[src/rtl/gin_multicast_buffer_ctrl_if.sv]
// Bus-side packet handshake and PE-side drain handshake of the GIN multicast buffer.
interface gin_multicast_buffer_ctrl_if #(
  parameter int unsigned ID_LEN    = 4,
  parameter int unsigned VALUE_LEN = 32
);
  logic [ID_LEN-1:0]    tag;
  logic                 in_valid;
  logic                 in_ready;
  logic [VALUE_LEN-1:0] value_in;
  logic                 out_valid;
  logic                 out_ready;
  logic [VALUE_LEN-1:0] value_out;

  modport master (
    output tag, in_valid, value_in, out_ready,
    input  in_ready, out_valid, value_out
  );

  modport slave (
    input  tag, in_valid, value_in, out_ready,
    output in_ready, out_valid, value_out
  );
endinterface

[src/rtl/gin_multicast_buffer_ctrl.sv]
// Range-matching GIN leaf controller: stores packets whose tag lies in [id_lo, id_hi]
// in a small FIFO and drains them to the PE; counts delivered packets.
module gin_multicast_buffer_ctrl #(
  parameter int unsigned ID_LEN    = 4,
  parameter int unsigned VALUE_LEN = 32,
  parameter int unsigned DEPTH     = 2,
  parameter int unsigned CNT_LEN   = 16,
  parameter int unsigned MA_X      = 0,
  parameter int unsigned MA_Y      = 0
) (
  input  logic                  clk,
  input  logic                  rst,
  input  logic                  set_id,
  input  logic [2*ID_LEN-1:0]   id_in,
  output logic [2*ID_LEN-1:0]   id,
  output logic [CNT_LEN-1:0]    recv_cnt,
  gin_multicast_buffer_ctrl_if.slave bus
);
  localparam int unsigned AW = $clog2(DEPTH);

  if (DEPTH < 2 || (DEPTH & (DEPTH - 1)) != 0) begin : g_bad_depth
    $error("gin_multicast_buffer_ctrl (%0d,%0d): DEPTH must be a power of 2 >= 2", MA_X, MA_Y);
  end

  logic [VALUE_LEN-1:0] mem [DEPTH];
  logic [AW:0]          wr_ptr;
  logic [AW:0]          rd_ptr;
  logic [ID_LEN-1:0]    id_lo;
  logic [ID_LEN-1:0]    id_hi;
  logic                 full;
  logic                 empty;
  logic                 match;
  logic                 push;
  logic                 pop;

  assign id_lo = id[ID_LEN-1:0];
  assign id_hi = id[2*ID_LEN-1:ID_LEN];

  always_comb begin
    full  = (wr_ptr[AW] != rd_ptr[AW]) && (wr_ptr[AW-1:0] == rd_ptr[AW-1:0]);
    empty = (wr_ptr == rd_ptr);
    // Empty window (id_hi < id_lo) falls out naturally: no tag satisfies both bounds.
    match = (bus.tag >= id_lo) && (bus.tag <= id_hi);
    push  = bus.in_valid && !full && match;
    pop   = !empty && bus.out_ready;
  end

  assign bus.in_ready  = !full;
  assign bus.out_valid = !empty;
  assign bus.value_out = empty ? '0 : mem[rd_ptr[AW-1:0]];

  always_ff @(posedge clk or posedge rst) begin
    if (rst) begin
      wr_ptr   <= '0;
      rd_ptr   <= '0;
      id       <= '0;
      recv_cnt <= '0;
    end else begin
      if (push) wr_ptr <= wr_ptr + {{AW{1'b0}}, 1'b1};
      if (pop)  rd_ptr <= rd_ptr + {{AW{1'b0}}, 1'b1};
      if (set_id) id <= id_in;
      if (set_id) begin
        recv_cnt <= '0;
      end else if (push && recv_cnt != '1) begin
        recv_cnt <= recv_cnt + {{(CNT_LEN-1){1'b0}}, 1'b1};
      end
    end
  end

  // Storage is not reset: a flush only needs the pointers cleared.
  always_ff @(posedge clk) begin
    if (push) mem[wr_ptr[AW-1:0]] <= bus.value_in;
  end
endmodule

[src/flat_wrapper.sv]
// flat-port wrapper written by rule: the top's interface ports become plain ports
module gin_multicast_buffer_ctrl_flat 
#(
  parameter int unsigned ID_LEN    = 4,
  parameter int unsigned VALUE_LEN = 32,
  parameter int unsigned DEPTH     = 2,
  parameter int unsigned CNT_LEN   = 16,
  parameter int unsigned MA_X      = 0,
  parameter int unsigned MA_Y      = 0
)
  (clk, rst, set_id, id_in, id, recv_cnt, bus_tag, bus_in_valid, bus_value_in, bus_out_ready, bus_in_ready, bus_out_valid, bus_value_out);
  gin_multicast_buffer_ctrl_if #(.ID_LEN(ID_LEN), .VALUE_LEN(VALUE_LEN)) bus_i ();
  input  logic clk;
  input  logic rst;
  input  logic set_id;
  input  logic [2*ID_LEN-1:0] id_in;
  output logic [2*ID_LEN-1:0] id;
  output logic [CNT_LEN-1:0] recv_cnt;
  input wire logic [$bits(bus_i.tag)-1:0] bus_tag;
  input wire logic [$bits(bus_i.in_valid)-1:0] bus_in_valid;
  input wire logic [$bits(bus_i.value_in)-1:0] bus_value_in;
  input wire logic [$bits(bus_i.out_ready)-1:0] bus_out_ready;
  output wire logic [$bits(bus_i.in_ready)-1:0] bus_in_ready;
  output wire logic [$bits(bus_i.out_valid)-1:0] bus_out_valid;
  output wire logic [$bits(bus_i.value_out)-1:0] bus_value_out;
  assign bus_i.tag = bus_tag;
  assign bus_i.in_valid = bus_in_valid;
  assign bus_i.value_in = bus_value_in;
  assign bus_i.out_ready = bus_out_ready;
  assign bus_in_ready = bus_i.in_ready;
  assign bus_out_valid = bus_i.out_valid;
  assign bus_value_out = bus_i.value_out;
  gin_multicast_buffer_ctrl #(.ID_LEN(ID_LEN), .VALUE_LEN(VALUE_LEN), .DEPTH(DEPTH), .CNT_LEN(CNT_LEN), .MA_X(MA_X), .MA_Y(MA_Y)) u_core (.clk(clk), .rst(rst), .set_id(set_id), .id_in(id_in), .id(id), .recv_cnt(recv_cnt), .bus(bus_i));
endmodule
[config.mk]
export PLATFORM = ihp-sg13g2
export DESIGN_NAME = gin_multicast_buffer_ctrl_flat
export DESIGN_NICKNAME = d
export VERILOG_FILES = /design/src/rtl/gin_multicast_buffer_ctrl_if.sv /design/src/rtl/gin_multicast_buffer_ctrl.sv /design/src/flat_wrapper.sv
export SDC_FILE = /design/constraint.sdc
export NUM_CORES = 1
export LEC_CHECK = 0
export BUFFER_PORTS_ARGS = -buffer_cell sg13g2_buf_2
export CAP_MARGIN = 20
export CORE_MARGIN = 22
export CORE_UTILIZATION = 31
export CTS_CLUSTER_SIZE = 6
export DETAILED_ROUTE_END_ITERATION = 12
export SKIP_CTS_REPAIR_TIMING = 1
export SYNTH_ARGS = -nofsm -noshare
export SYNTH_HDL_FRONTEND = slang
export SYNTH_SLANG_ARGS = --single-unit
[constraint.sdc]
create_clock -name clk -period 1.7 [get_ports clk]
set_input_delay 0.085 -clock clk [delete_from_list [all_inputs] [get_ports clk]]
set_output_delay 0.085 -clock clk [all_outputs]
set_load 0.01 [all_outputs]
==> results of run 1 <==
## routing by layer
metal	up-vias	wire length (µm)
Metal1	1903	-
Metal2	1518	9360
Metal3	30	7000
Metal4	0	102
Metal5	-	0
## critical path, delay by kind of cell (launching register included)
family                 cells  cell delay, ns
flip-flops                 1            0.26
AO/OA/AOI/OAI              1            0.09
AND/OR/NAND/NOR            1            0.08
buffers and inverters      5            0.69
## layout make-up
cell class	count	share of cell area, %
inverter	11	0.542
clock buffer	17	6.78
clock inverter	4	0.197
multi-input combinational	282	30.0
sequential	92	40.8
timing repair buffer	186	17.5
tie	64	4.20
## worst min-delay path by stage
stage	slack [ns]	to
CTS	-0.04	u_core.mem[0][17]
floorplan	0.20	u_core.rd_ptr[0]
global placement	0.28	u_core.id[5]
detailed placement	0.28	u_core.id[5]
finish	0.07	u_core.recv_cnt[9]
global route	0.05	u_core.recv_cnt[9]
## cell families (layout without fill, tap and decap cells)
logic type | count (synthesis) | after routing
simple gates | 149 | 149
flops | 92 | 92
mux | 85 | 85
compound gates | 42 | 42
buf+inv | 40 | 218
xor+xnor | 6 | 6
other cells | 1 | 64
## metrics by stage
stage	cells	total power (W)	instance area, µm²	utilization [%]	setup WS, ns
after CTS	615	0.00897	10400	39.0	0.0633
after global placement	594	0.00680	9610	36.1	0.217
after global routing	656	0.00939	11100	41.5	0.0343
after detailed placement	594	0.00686	9610	36.1	0.200
final	656	0.00890	11100	41.5	0.205
after floorplan	478	0.00588	8770	-	0.486
## flip-flops by register name, indices dropped and copies added, names as in the netlist
register and count:
u_core.id 8, u_core.mem 64, u_core.rd_ptr 2, u_core.recv_cnt 16, u_core.wr_ptr 2
## Yosys cell counts
cell	number
sg13g2_nand2b_1	7
sg13g2_a221oi_1	5
sg13g2_nand2_1	4
sg13g2_inv_1	11
sg13g2_xnor2_1	5
sg13g2_o21ai_1	3
sg13g2_and2_1	7
sg13g2_xor2_1	1
sg13g2_dfrbpq_1	92
sg13g2_buf_2	2
sg13g2_nor2_1	53
sg13g2_buf_16	3
sg13g2_tiehi	1
sg13g2_nand3_1	14
sg13g2_buf_1	16
sg13g2_buf_4	4
sg13g2_or2_1	1
sg13g2_nor2b_1	47
sg13g2_or3_1	1
sg13g2_mux2_1	85
sg13g2_nor3_1	3
sg13g2_buf_8	4
sg13g2_nor4_1	1
sg13g2_nand4_1	9
sg13g2_and4_1	2
sg13g2_a21oi_1	34
## power groups by stage
stage	combinational [W]	sequential (W)	clock (W)
finish	0.00252	0.00431	0.00207
global route	0.00281	0.00439	0.00219
CTS	0.00253	0.00432	0.00212
detailed placement	0.00251	0.00435	0
global placement	0.00248	0.00432	0
floorplan	0.00164	0.00424	0
## cells in the final DEF, fill, tap and decap left out
| cell | instances |
|---|---|
| sg13g2_nor2_1 | 53 |
| sg13g2_xnor2_1 | 5 |
| sg13g2_xor2_1 | 1 |
| sg13g2_buf_2 | 115 |
| sg13g2_buf_16 | 16 |
| sg13g2_dfrbpq_1 | 92 |
| sg13g2_nor3_1 | 3 |
| sg13g2_or2_1 | 1 |
| sg13g2_nor2b_1 | 47 |
| sg13g2_nand2_1 | 4 |
| sg13g2_tiehi | 64 |
| sg13g2_nand2b_1 | 7 |
| sg13g2_and2_1 | 7 |
| sg13g2_nor4_1 | 1 |
| sg13g2_or3_1 | 1 |
| sg13g2_buf_1 | 30 |
| sg13g2_nand3_1 | 14 |
| sg13g2_and4_1 | 2 |
| sg13g2_o21ai_1 | 3 |
| sg13g2_inv_1 | 15 |
| sg13g2_mux2_1 | 85 |
| sg13g2_nand4_1 | 9 |
| sg13g2_a221oi_1 | 5 |
| sg13g2_dlygate4sd3_1 | 41 |
| sg13g2_buf_8 | 1 |
| sg13g2_a21oi_1 | 34 |
==> results.txt, run 1 <==
----------------------------------------------------
[Status]
  Outcome ... finished with violations
  Violated checks ... fanout limit

[Worst setup path]
  Class of the most critical setup path ... reg -> out
  Endpoint of the worst setup timing path ... bus_value_out[23]
  Crit path launch ... u_core.rd_ptr[0]
  Kind of end point of the critical path ... primary output
  Maximum fanout along the worst path ... 8
  Cell with the largest stage delay on the worst path ... sg13g2_dfrbpq_1
  Worst reg-to-reg path cell count ... 7
  Critical path, cell by cell ... buf_2, buf_1, buf_1, buf_1, a21oi_1, nor2_1, buf_2
  CP max stage delay ... about 0.26 ns
  Worst flop-to-flop path endpoint ... u_core.recv_cnt[2]
  Endpoint required time on the critical path ... between 1.5 and 2 ns
  R2r setup slk ... around 0.22 ns
  Launching element type of the critical path ... flop
  Crit path arrival time ... 1.41 ns
  Launching point of the worst reg2reg path ... u_core.id[5]
  Cell occurring most often along the worst timing path ... sg13g2_buf_1

[Timing]
  Maximum frequency from static timing analysis ... ~0.67 GHz
  Finish-stage setup viols ... 0
  Remaining max-slew budget at the tightest pin ... between 80% and 90%
  Worst hold margin ... 0.0709 ns
  Period minus WS final ... about 1.5 ns
  Slew at the pin with the worst max-slew slack ... around 0.25 ns
  Final worst clock skew ... roughly 0.0040 ns
  Final total negative setup slack ... 0 ns
  Number of max-fanout violations in the final report ... 1
  Share of the clock period used by the worst path ... around 88%
  Setup repair after global routing missed its margin ... false
  Number of max-slew violations in the final report ... 0
  Final Hold Vio Count ... 0

[Yosys]
  Cell taking the most area after synthesis ... sg13g2_dfrbpq_1
  Per-instance average area after synthesis ... between 20 and 25 µm²
  Parity-gate share of the synthesized area counting xor and xnor cells ... 1.05%
  Fraction of synthesized area in multiplexers ... a little under a fifth
  Synthesized-area fraction occupied by ao, oa, aoi and oai cells ... 4.91%
  Synthesized instance count ... 415
  Fraction of post-synthesis cell area in the top cell type by area ... 54.2%
  Yosys warns ... 1
  Synth Cell Area ... roughly 0.0083 mm²
  Synthesis-stage register bit count ... between 90 and 100
  Cells taking the most area after synthesis ... sg13g2_dfrbpq_1 54%, sg13g2_mux2_1 19%, sg13g2_nor2b_1 5.1%, sg13g2_nor2_1 4.6%, sg13g2_a21oi_1 3.7%
  Simple-gate area share of the yosys netlist ... 15.4%
  Library cells used by synthesis ... 26
  Largest family of logic cells by synthesized area ... multiplexers
  Sequential area share after synthesis ... a little over half

[Hold path]
  Beginning of the worst hold path ... set_id
  WHS Path Cells ... 3
  Class of the tightest hold or removal check ... in -> reg

[Global routing]
  Total global routing track utilization ... between 5 and 6%
  Peak-usage layer in the global routing report ... Metal2
  Antenna violations before repair ... 0
  Grt total ovfl ... 0
  Global-route wire length before repair ... 24400 µm
  Metal3 Usage GRT ... just over 8%
  Number of global-route vias before repair ... about 3700
  Metal2 track utilization from global routing ... between 10% and 20%
  Pin count of the biggest net entering global routing ... 17
  Metal4 Usage GRT ... 0%

[Routing]
  ANT nets after route ... 0
  Number of design rule violations left after detail routing ... 0
  Iteration-0 DRC count of the detailed router ... between 100 and 150
  Drt first pass iters ... 4
  Via count normalized by instance count ... roughly 5.3
  Number of vias after detailed routing ... between 3000 and 4000
  Total Routed Length ... between 15000 and 20000 µm
  Wire length per cell after detailed routing ... 25.1 µm

[Floorplan]
  Width of the die ... 208 µm
  Die H ... 208 µm
  Number of top-level pins ... between 100 and 150
  Num rows ... 43
  Area enclosed by the die boundary ... between 0.04 and 0.05 mm²
  Floorplan core area ... 0.0266 mm²
  Well Taps ... 0
  Initial Util ... between 30% and 40%

[Clock tree]
  Clock latency reported for the late side of the worst-skew pair ... roughly 0.30 ns
  Maximum count of clock buffers along a single path ... 2
  Number of clock sinks seen by CTS ... approximately 90
  Cts bufs inserted ... 17
  Clock root cell ... sg13g2_buf_8
  Clock-pin transition on the worst setup and hold timing paths ... roughly 0.030 ns
  CTS tree ... built
  Count of H-tree levels built during CTS ... 4

[Power and ir drop]
  Clock network fraction of total power ... a little under a quarter
  Sequential power share ... about half
  Fraction of power consumed by combinational cells ... 28.3%
  P_sw ... 0.00213 W
  Power density cells ... 805 mW/mm²
  Internal power consumption ... roughly 0.0068 W
  Static Leakage ... 1050 nW
  Worst vdd ir ... 5.52 mV
  Switching share of power ... 23.9%

[Final layout]
  Fraction of final layout cells sized beyond drive strength 1 ... 20.1%
  Area of all sequential standard cells ... approximately 0.0045 mm²
  Net count reported at finish ... ~700
  Syn-to-layout area delta ... 32.9%
  Area used by multi-input combinational logic ... between 0.003 and 0.004 mm²
  Number of inserted diodes ... 0
  Filler cell count ... about 1600

[Place]
  Final HPWL from detailed placement ... ~13000 µm
  Buffers added on ports ... 106
  Final GP Congestion ... about 0.52

[Flow run]
  Max-capacitance violation count ... 0

----------------------------------------------------
(Power assumes the default switching activity.)
==> run 2, diff against run 1 <==
- RECOVER_POWER: not set -> 25
==> run 2 against run 1 <==
Clock skew about the same. Total power about the same. Worst hold slack improved by 0.041 ns. Maximum frequency shrank 0.53%. Design area fell by 0.15%. Routed wire length about the same. Via count hardly changed. Final cell count did not move. Flip-flop and latch count unchanged. Critical path type unchanged. The flow still finishes with violations (fanout limit). Count of clock-buffer cells in the layout unchanged.
==> results.txt, run 2 (synthesis results as in run 1) <==
----------------------------------------------------
[Routing]
  Routed wl Metal3 ... 7010 µm (was 7000 µm)
  Routed length on Metal2 ... 9370 µm (was 9360 µm)
  Drt first pass iters ... 4 (unchanged)
  Iteration-0 DRC count of the detailed router ... 103 (was 110)
  ANT nets after route ... 0 (unchanged)
  Number of vias after detailed routing ... 3449 (was 3451)
  Via count normalized by instance count ... 5.26 (about the same)
  Total Routed Length ... 16500 µm (about the same)
  Routed length on Metal4 ... 91 µm (was 102 µm)
  Wire length per cell after detailed routing ... 25.1 µm (about the same)
  Number of design rule violations left after detail routing ... 0 (unchanged)

[Worst setup path]
  Cell with the largest stage delay on the worst path ... sg13g2_dfrbpq_1 (unchanged)
  Cell occurring most often along the worst timing path ... sg13g2_buf_1 (unchanged)
  Critical path, cell by cell ... buf_2, buf_1, buf_1, buf_1, a21oi_1, nor2_1, buf_2 (unchanged)
  Endpoint required time on the critical path ... 1.62 ns (about the same)
  Kind of end point of the critical path ... primary output (unchanged)
  Launching element type of the critical path ... flop (unchanged)
  Number of buffers and inverters on the critical path ... 5 (unchanged)
  Class of the most critical setup path ... reg -> out (unchanged)
  CP delay by family, top ... buffers and inverters (unchanged)
  Crit path arrival time ... 1.42 ns (was 1.41 ns)
  CP max stage delay ... 0.26 ns (about the same)
  Maximum fanout along the worst path ... 8 (unchanged)

[Final layout]
  Filler cell count ... 1601 (was 1595)
  Net count reported at finish ... 703 (unchanged)
  Layout Cell Area excl Fill ... 0.0110 mm² (was 0.0111 mm²)
  Most frequent standard cell in the layout excluding fill and tap cells ... sg13g2_buf_2 (unchanged)
  Max FFs per register ... 64 (unchanged)
  Number of inserted diodes ... 0 (unchanged)
  Area of all sequential standard cells ... 0.00451 mm² (unchanged)
  Area used by multi-input combinational logic ... 0.00332 mm² (unchanged)
  Count of placed standard cells in the final layout, fillers left out ... 656 (unchanged)
  Syn-to-layout area delta ... 32.7% (was 32.9%)
  Commonest non-fill, non-tap cells in the layout ... 106 x sg13g2_buf_2, 92 x sg13g2_dfrbpq_1, 85 x sg13g2_mux2_1 (was 115 x sg13g2_buf_2, 92 x sg13g2_dfrbpq_1, 85 x sg13g2_mux2_1)
  Fraction of final layout cells sized beyond drive strength 1 ... 18.8% (was 20.1%)

[Power and ir drop]
  Worst vdd ir ... 5.52 mV (about the same)
  Static Leakage ... 1050 nW (about the same)
  Power density cells ... 806 mW/mm² (was 805 mW/mm²)

[Place]
  Instance count after placement with tap cells included ... 594 (unchanged)
  Final GP Congestion ... 0.523 (unchanged)
  Final HPWL from detailed placement ... 12800 µm (unchanged)
  Total cell area at the placement stage ... 0.00961 mm² (unchanged)
  Buffers added on ports ... 106 (unchanged)

[Floorplan]
  Num rows ... 43 (unchanged)
  Area enclosed by the die boundary ... 0.0432 mm² (unchanged)
  Die H ... 208 µm (unchanged)
  Number of top-level pins ... 107 (unchanged)
  Well Taps ... 0 (unchanged)
  Initial Util ... 31.3% (unchanged)
  Floorplan core area ... 0.0266 mm² (unchanged)
  Width of the die ... 208 µm (unchanged)

[Timing]
  Remaining max-slew budget at the tightest pin ... 89.8% (was 89.9%)
  Worst hold margin ... 0.112 ns (was 0.0709 ns)
  Final total negative setup slack ... 0 ns (unchanged)
  Final worst clock skew ... 0.00386 ns (was 0.00398 ns)
  Maximum frequency from static timing analysis ... 0.665 GHz (was 0.669 GHz)
  Number of max-slew violations in the final report ... 0 (unchanged)
  Number of max-fanout violations in the final report ... 1 (unchanged)
  Period minus WS final ... 1.50 ns (about the same)
  Share of the clock period used by the worst path ... 88.4% (was 88.0%)
  Slew at the pin with the worst max-slew slack ... 0.255 ns (was 0.253 ns)
  Finish-stage setup viols ... 0 (unchanged)
  Final Hold Vio Count ... 0 (unchanged)
  Setup repair after global routing missed its margin ... false (unchanged)

[Flow run]
  Max-capacitance violation count ... 0 (unchanged)

[Global routing]
  Number of global-route vias before repair ... 3654 (unchanged)
  Pin count of the biggest net entering global routing ... 17 (unchanged)
  Antenna violations before repair ... 0 (unchanged)
  Grt total ovfl ... 0 (unchanged)
  Global-route wire length before repair ... 24400 µm (unchanged)
  Total global routing track utilization ... 5.09% (unchanged)

[Clock tree]
  Cts bufs inserted ... 17 (unchanged)
  CTS tree ... built (unchanged)
  Clock root cell ... sg13g2_buf_8 (unchanged)
  Number of clock sinks seen by CTS ... 92 (unchanged)
  Maximum count of clock buffers along a single path ... 2 (unchanged)
  Clock-pin transition on the worst setup and hold timing paths ... 0.03 ns (about the same)
  Clock latency reported for the late side of the worst-skew pair ... 0.30 ns (about the same)
  Count of H-tree levels built during CTS ... 4 (unchanged)

[Status]
  Violated checks ... fanout limit (unchanged)
  Outcome ... finished with violations (unchanged)

[Hold path]
  Class of the tightest hold or removal check ... in -> async (was in -> reg)

----------------------------------------------------
==> run 2: area by class of cell <==
| cell class | count | area share [%] |
|---|---|---|
| timing repair buffer | 186 | 17.3 |
| sequential | 92 | 40.8 |
| clock inverter | 4 | 0.197 |
| tie | 64 | 4.21 |
| multi-input combinational | 282 | 30.1 |
| inverter | 11 | 0.543 |
| clock buffer | 17 | 6.79 |
==> run 2: power by group <==
group	switching [W]	internal (W)
combinational	0.00120	0.00132
sequential	0.000272	0.00404
clock	0.000659	0.00141
total	0.00213	0.00677
==> run 2: stage by stage <==
stage | util (%) | power [W] | setup slack, ns
after global placement | 36.1 | 0.00680 | 0.217
final | 41.5 | 0.00890 | 0.197
after floorplan | - | 0.00588 | 0.486
after detailed placement | 36.1 | 0.00686 | 0.200
after CTS | 39.0 | 0.00897 | 0.0633
after global routing | 41.5 | 0.00939 | 0.0343
==> run 2: path summary, 6_finish.rpt <==
kind | endpoint | start | slack [ns] | depth (start not counted)
setup / recovery | bus_value_out[23] | u_core.rd_ptr[0] | 0.20 | 7
hold / removal | u_core.recv_cnt[11] | rst | 0.11 | 2
setup reg to reg | u_core.mem[0][10] | u_core.id[5] | 0.23 | 7
hold reg to reg | u_core.rd_ptr[1] | u_core.rd_ptr[1] | 0.29 | 1
max in group asynchronous | u_core.recv_cnt[2] | rst | 1.26 | 3
min in group clk | u_core.recv_cnt[9] | set_id | 0.12 | 3
==> run 2: layer usage <==
metal | global-route usage, % | up-vias | share of wire (%)
Metal5 | 0 | - | 0
Metal4 | 0 | 0 | 0.55
Metal3 | 8.14 | 29 | 43
Metal2 | 12.7 | 1518 | 57
Metal1 | - | 1902 | -
==> run 3, diff against run 2 <==
- clock period: 1.7 -> 1.9 ns (I/O delays scaled with it)
==> run 3 against run 2 <==
The flow still finishes with violations (fanout limit). Die area stayed put. Core utilization is 0.41 points lower. Clock skew is 0.0047 ns higher. Final cell count is 1.1% lower.
==> results.txt, run 3 (synthesis results as in run 1) <==
----------------------------------------------------
[Worst setup path]
  Endpoint required time on the critical path ... 1.80 ns (was 1.62 ns)
  Cell occurring most often along the worst timing path ... sg13g2_buf_1 (unchanged)
  Number of buffers and inverters on the critical path ... 3 (was 5)
  CP max stage delay ... 0.26 ns (about the same)
  R2r setup slk ... 0.40 ns (was 0.23 ns)
  Worst reg-to-reg path cell count ... 7 (unchanged)
  Critical path, cell by cell ... xnor2_1, and2_1, buf_1, buf_1, nor2_1, buf_2 (was buf_2, buf_1, buf_1, buf_1, a21oi_1, nor2_1, buf_2)
  Crit path launch ... u_core.rd_ptr[0] (unchanged)
  Worst flop-to-flop path endpoint ... u_core.mem[0][11] (was u_core.mem[0][10])
  Stages on worst setup path ... 6 (was 7)
  Crit path arrival time ... 1.55 ns (was 1.42 ns)
  Endpoint of the worst setup timing path ... bus_value_out[11] (was bus_value_out[23])
  Launching element type of the critical path ... flop (unchanged)
  CP delay by family, top ... buffers and inverters (unchanged)
  Cell with the largest stage delay on the worst path ... sg13g2_dfrbpq_1 (unchanged)
  Launching point of the worst reg2reg path ... u_core.id[5] (unchanged)
  Class of the most critical setup path ... reg -> out (unchanged)
  Kind of end point of the critical path ... primary output (unchanged)
  Maximum fanout along the worst path ... 8 (unchanged)

[Timing]
  Number of max-fanout violations in the final report ... 1 (unchanged)
  Setup repair after global routing missed its margin ... false (unchanged)
  Period minus WS final ... approximately 1.6 ns
  Maximum frequency from static timing analysis ... slightly above 0.6 GHz
  Final total negative setup slack ... 0 ns (unchanged)
  Final Hold Vio Count ... 0 (unchanged)
  Final worst clock skew ... 0.00860 ns (was 0.00386 ns)
  Share of the clock period used by the worst path ... 86.4%
  Worst hold margin ... 0.00823 ns (was 0.112 ns)
  Remaining max-slew budget at the tightest pin ... 89.5% (was 89.8%)
  Finish-stage setup viols ... 0 (unchanged)
  Slew at the pin with the worst max-slew slack ... 0.264 ns (was 0.255 ns)
  Number of max-slew violations in the final report ... 0 (unchanged)

[Routing]
  Drt first pass iters ... 4 (unchanged)
  Routed length on Metal2 ... 9290 µm (was 9370 µm)
  Total Routed Length ... 16300 µm (was 16500 µm)
  Routed wl Metal3 ... 6830 µm (was 7010 µm)
  Wire length per cell after detailed routing ... 25.1 µm (about the same)
  ANT nets after route ... 0 (unchanged)
  Via count normalized by instance count ... 5.21 (was 5.26)
  Routed length on Metal4 ... 156 µm (was 91 µm)
  Number of design rule violations left after detail routing ... 0 (unchanged)
  Number of vias after detailed routing ... 3384 (was 3449)
  Iteration-0 DRC count of the detailed router ... 81 (was 103)

[Hold path]
  WHS Path Cells ... 2
  Beginning of the worst hold path ... bus_value_in[0]
  Class of the tightest hold or removal check ... in -> reg (was in -> async)

[Final layout]
  Fraction of final layout cells sized beyond drive strength 1 ... 17.9% (was 18.8%)
  Max FFs per register ... 64 (unchanged)
  Filler cell count ... 1626 (was 1601)
  Syn-to-layout area delta ... 31.4% (was 32.7%)
  Commonest non-fill, non-tap cells in the layout ... 99 x sg13g2_buf_2, 92 x sg13g2_dfrbpq_1, 85 x sg13g2_mux2_1 (was 106 x sg13g2_buf_2, 92 x sg13g2_dfrbpq_1, 85 x sg13g2_mux2_1)
  Net count reported at finish ... 696 (was 703)
  Most frequent standard cell in the layout excluding fill and tap cells ... sg13g2_buf_2 (unchanged)
  Layout Cell Area excl Fill ... 0.0109 mm² (was 0.0110 mm²)
  Number of inserted diodes ... 0 (unchanged)

[Clock tree]
  Maximum count of clock buffers along a single path ... 2 (unchanged)
  Cts bufs inserted ... 17 (unchanged)
  Clock latency reported for the late side of the worst-skew pair ... 0.30 ns (about the same)
  Number of clock sinks seen by CTS ... 92 (unchanged)
  Count of H-tree levels built during CTS ... 4 (unchanged)
  CTS tree ... built (unchanged)
  Clock root cell ... sg13g2_buf_8 (unchanged)
  Clock-pin transition on the worst setup and hold timing paths ... 0.03 ns (about the same)

[Place]
  Final GP Congestion ... 0.518 (was 0.523)
  Total cell area at the placement stage ... 0.00958 mm² (was 0.00961 mm²)
  Final HPWL from detailed placement ... 12900 µm (was 12800 µm)
  Buffers added on ports ... 106 (unchanged)

[Status]
  Outcome ... finished with violations (unchanged)
  Violated checks ... fanout limit (unchanged)

[Global routing]
  Total global routing track utilization ... 5.02% (was 5.09%)
  Antenna violations before repair ... 0 (unchanged)
  Grt total ovfl ... 0 (unchanged)
  Pin count of the biggest net entering global routing ... 17 (unchanged)
  Number of global-route vias before repair ... 3610 (was 3654)
  Global-route wire length before repair ... 24200 µm (was 24400 µm)

[Floorplan]
  Floorplan core area ... 0.0266 mm² (unchanged)
  Num rows ... 43 (unchanged)
  Width of the die ... 208 µm (unchanged)
  Well Taps ... 0 (unchanged)
  Area enclosed by the die boundary ... 0.0432 mm² (unchanged)
  Initial Util ... 31.3% (unchanged)
  Number of top-level pins ... 107 (unchanged)
  Die H ... 208 µm (unchanged)

[Power and ir drop]
  Worst vdd ir ... 10.6 mV (was 5.52 mV)
  Static Leakage ... 1050 nW (about the same)
  Post-route total power ... 0.00791 W (was 0.00890 W)
  Power density cells ... 724 mW/mm² (was 806 mW/mm²)

[Flow run]
  Max-capacitance violation count ... 0 (unchanged)

----------------------------------------------------
==> run 3: cell types whose count changed in the layout (fill, tap and decap cells not counted) <==
cell and change:
sg13g2_buf_1 +5, sg13g2_dlygate4sd3_1 -5, sg13g2_buf_2 -7
==> run 3: worst min-delay path by stage <==
| stage | endpoint | slack (ns) |
|---|---|---|
| 4_1_cts | u_core.mem[1][12] | -0.04 |
| 3_3_place_gp | u_core.rd_ptr[1] | 0.28 |
| 3_5_place_dp | u_core.id[3] | 0.29 |
| 5_1_grt | u_core.mem[0][28] | 0.005 |
| 2_1_floorplan | u_core.rd_ptr[0] | 0.21 |
| 6_report | u_core.mem[0][0] | 0.008 |
==> run 3: report_power, final <==
group | internal (W) | switching, W
Sequential | 0.00361 | 0.000252
Clock | 0.00126 | 0.000581
Combinational | 0.00116 | 0.00104
Total | 0.00604 | 0.00188
==> run 3: worst reg2reg max path: cells and delay by family, from the launching register on <==
kind,cells,stage delay [ns]
buffers and inverters,2,0.39
multiplexers,1,0.18
AO/OA/AOI/OAI,2,0.35
flip-flops,1,0.20
AND/OR/NAND/NOR,2,0.26
==> run 3: per-stage QoR <==
stage          instances  worst slack, ns  utilization [%]
6_report             649            0.258             41.1
5_1_grt              649           0.0568             41.1
4_1_cts              613            0.184             38.9
3_5_place_dp         592            0.366             36.0
3_3_place_gp         592            0.448             36.0
2_1_floorplan        478            0.686                -
==> run 3: final cells by class <==
type	count	area (µm²)	share of cell area (%)
Clock buffer	17	749	6.86
Clock inverter	4	21.8	0.199
Inverter	11	59.9	0.548
Timing Repair Buffer	179	1810	16.5
Multi-Input combinational cell	282	3320	30.4
Sequential cell	92	4510	41.2
Tie cell	64	464	4.25
==> run 3: per-layer routing <==
layer / track usage, % / share of wire, %
Metal2: 12.5 / 57
Metal3: 8.11 / 42
Metal4: 0 / 0.96
Metal5: 0 / 0
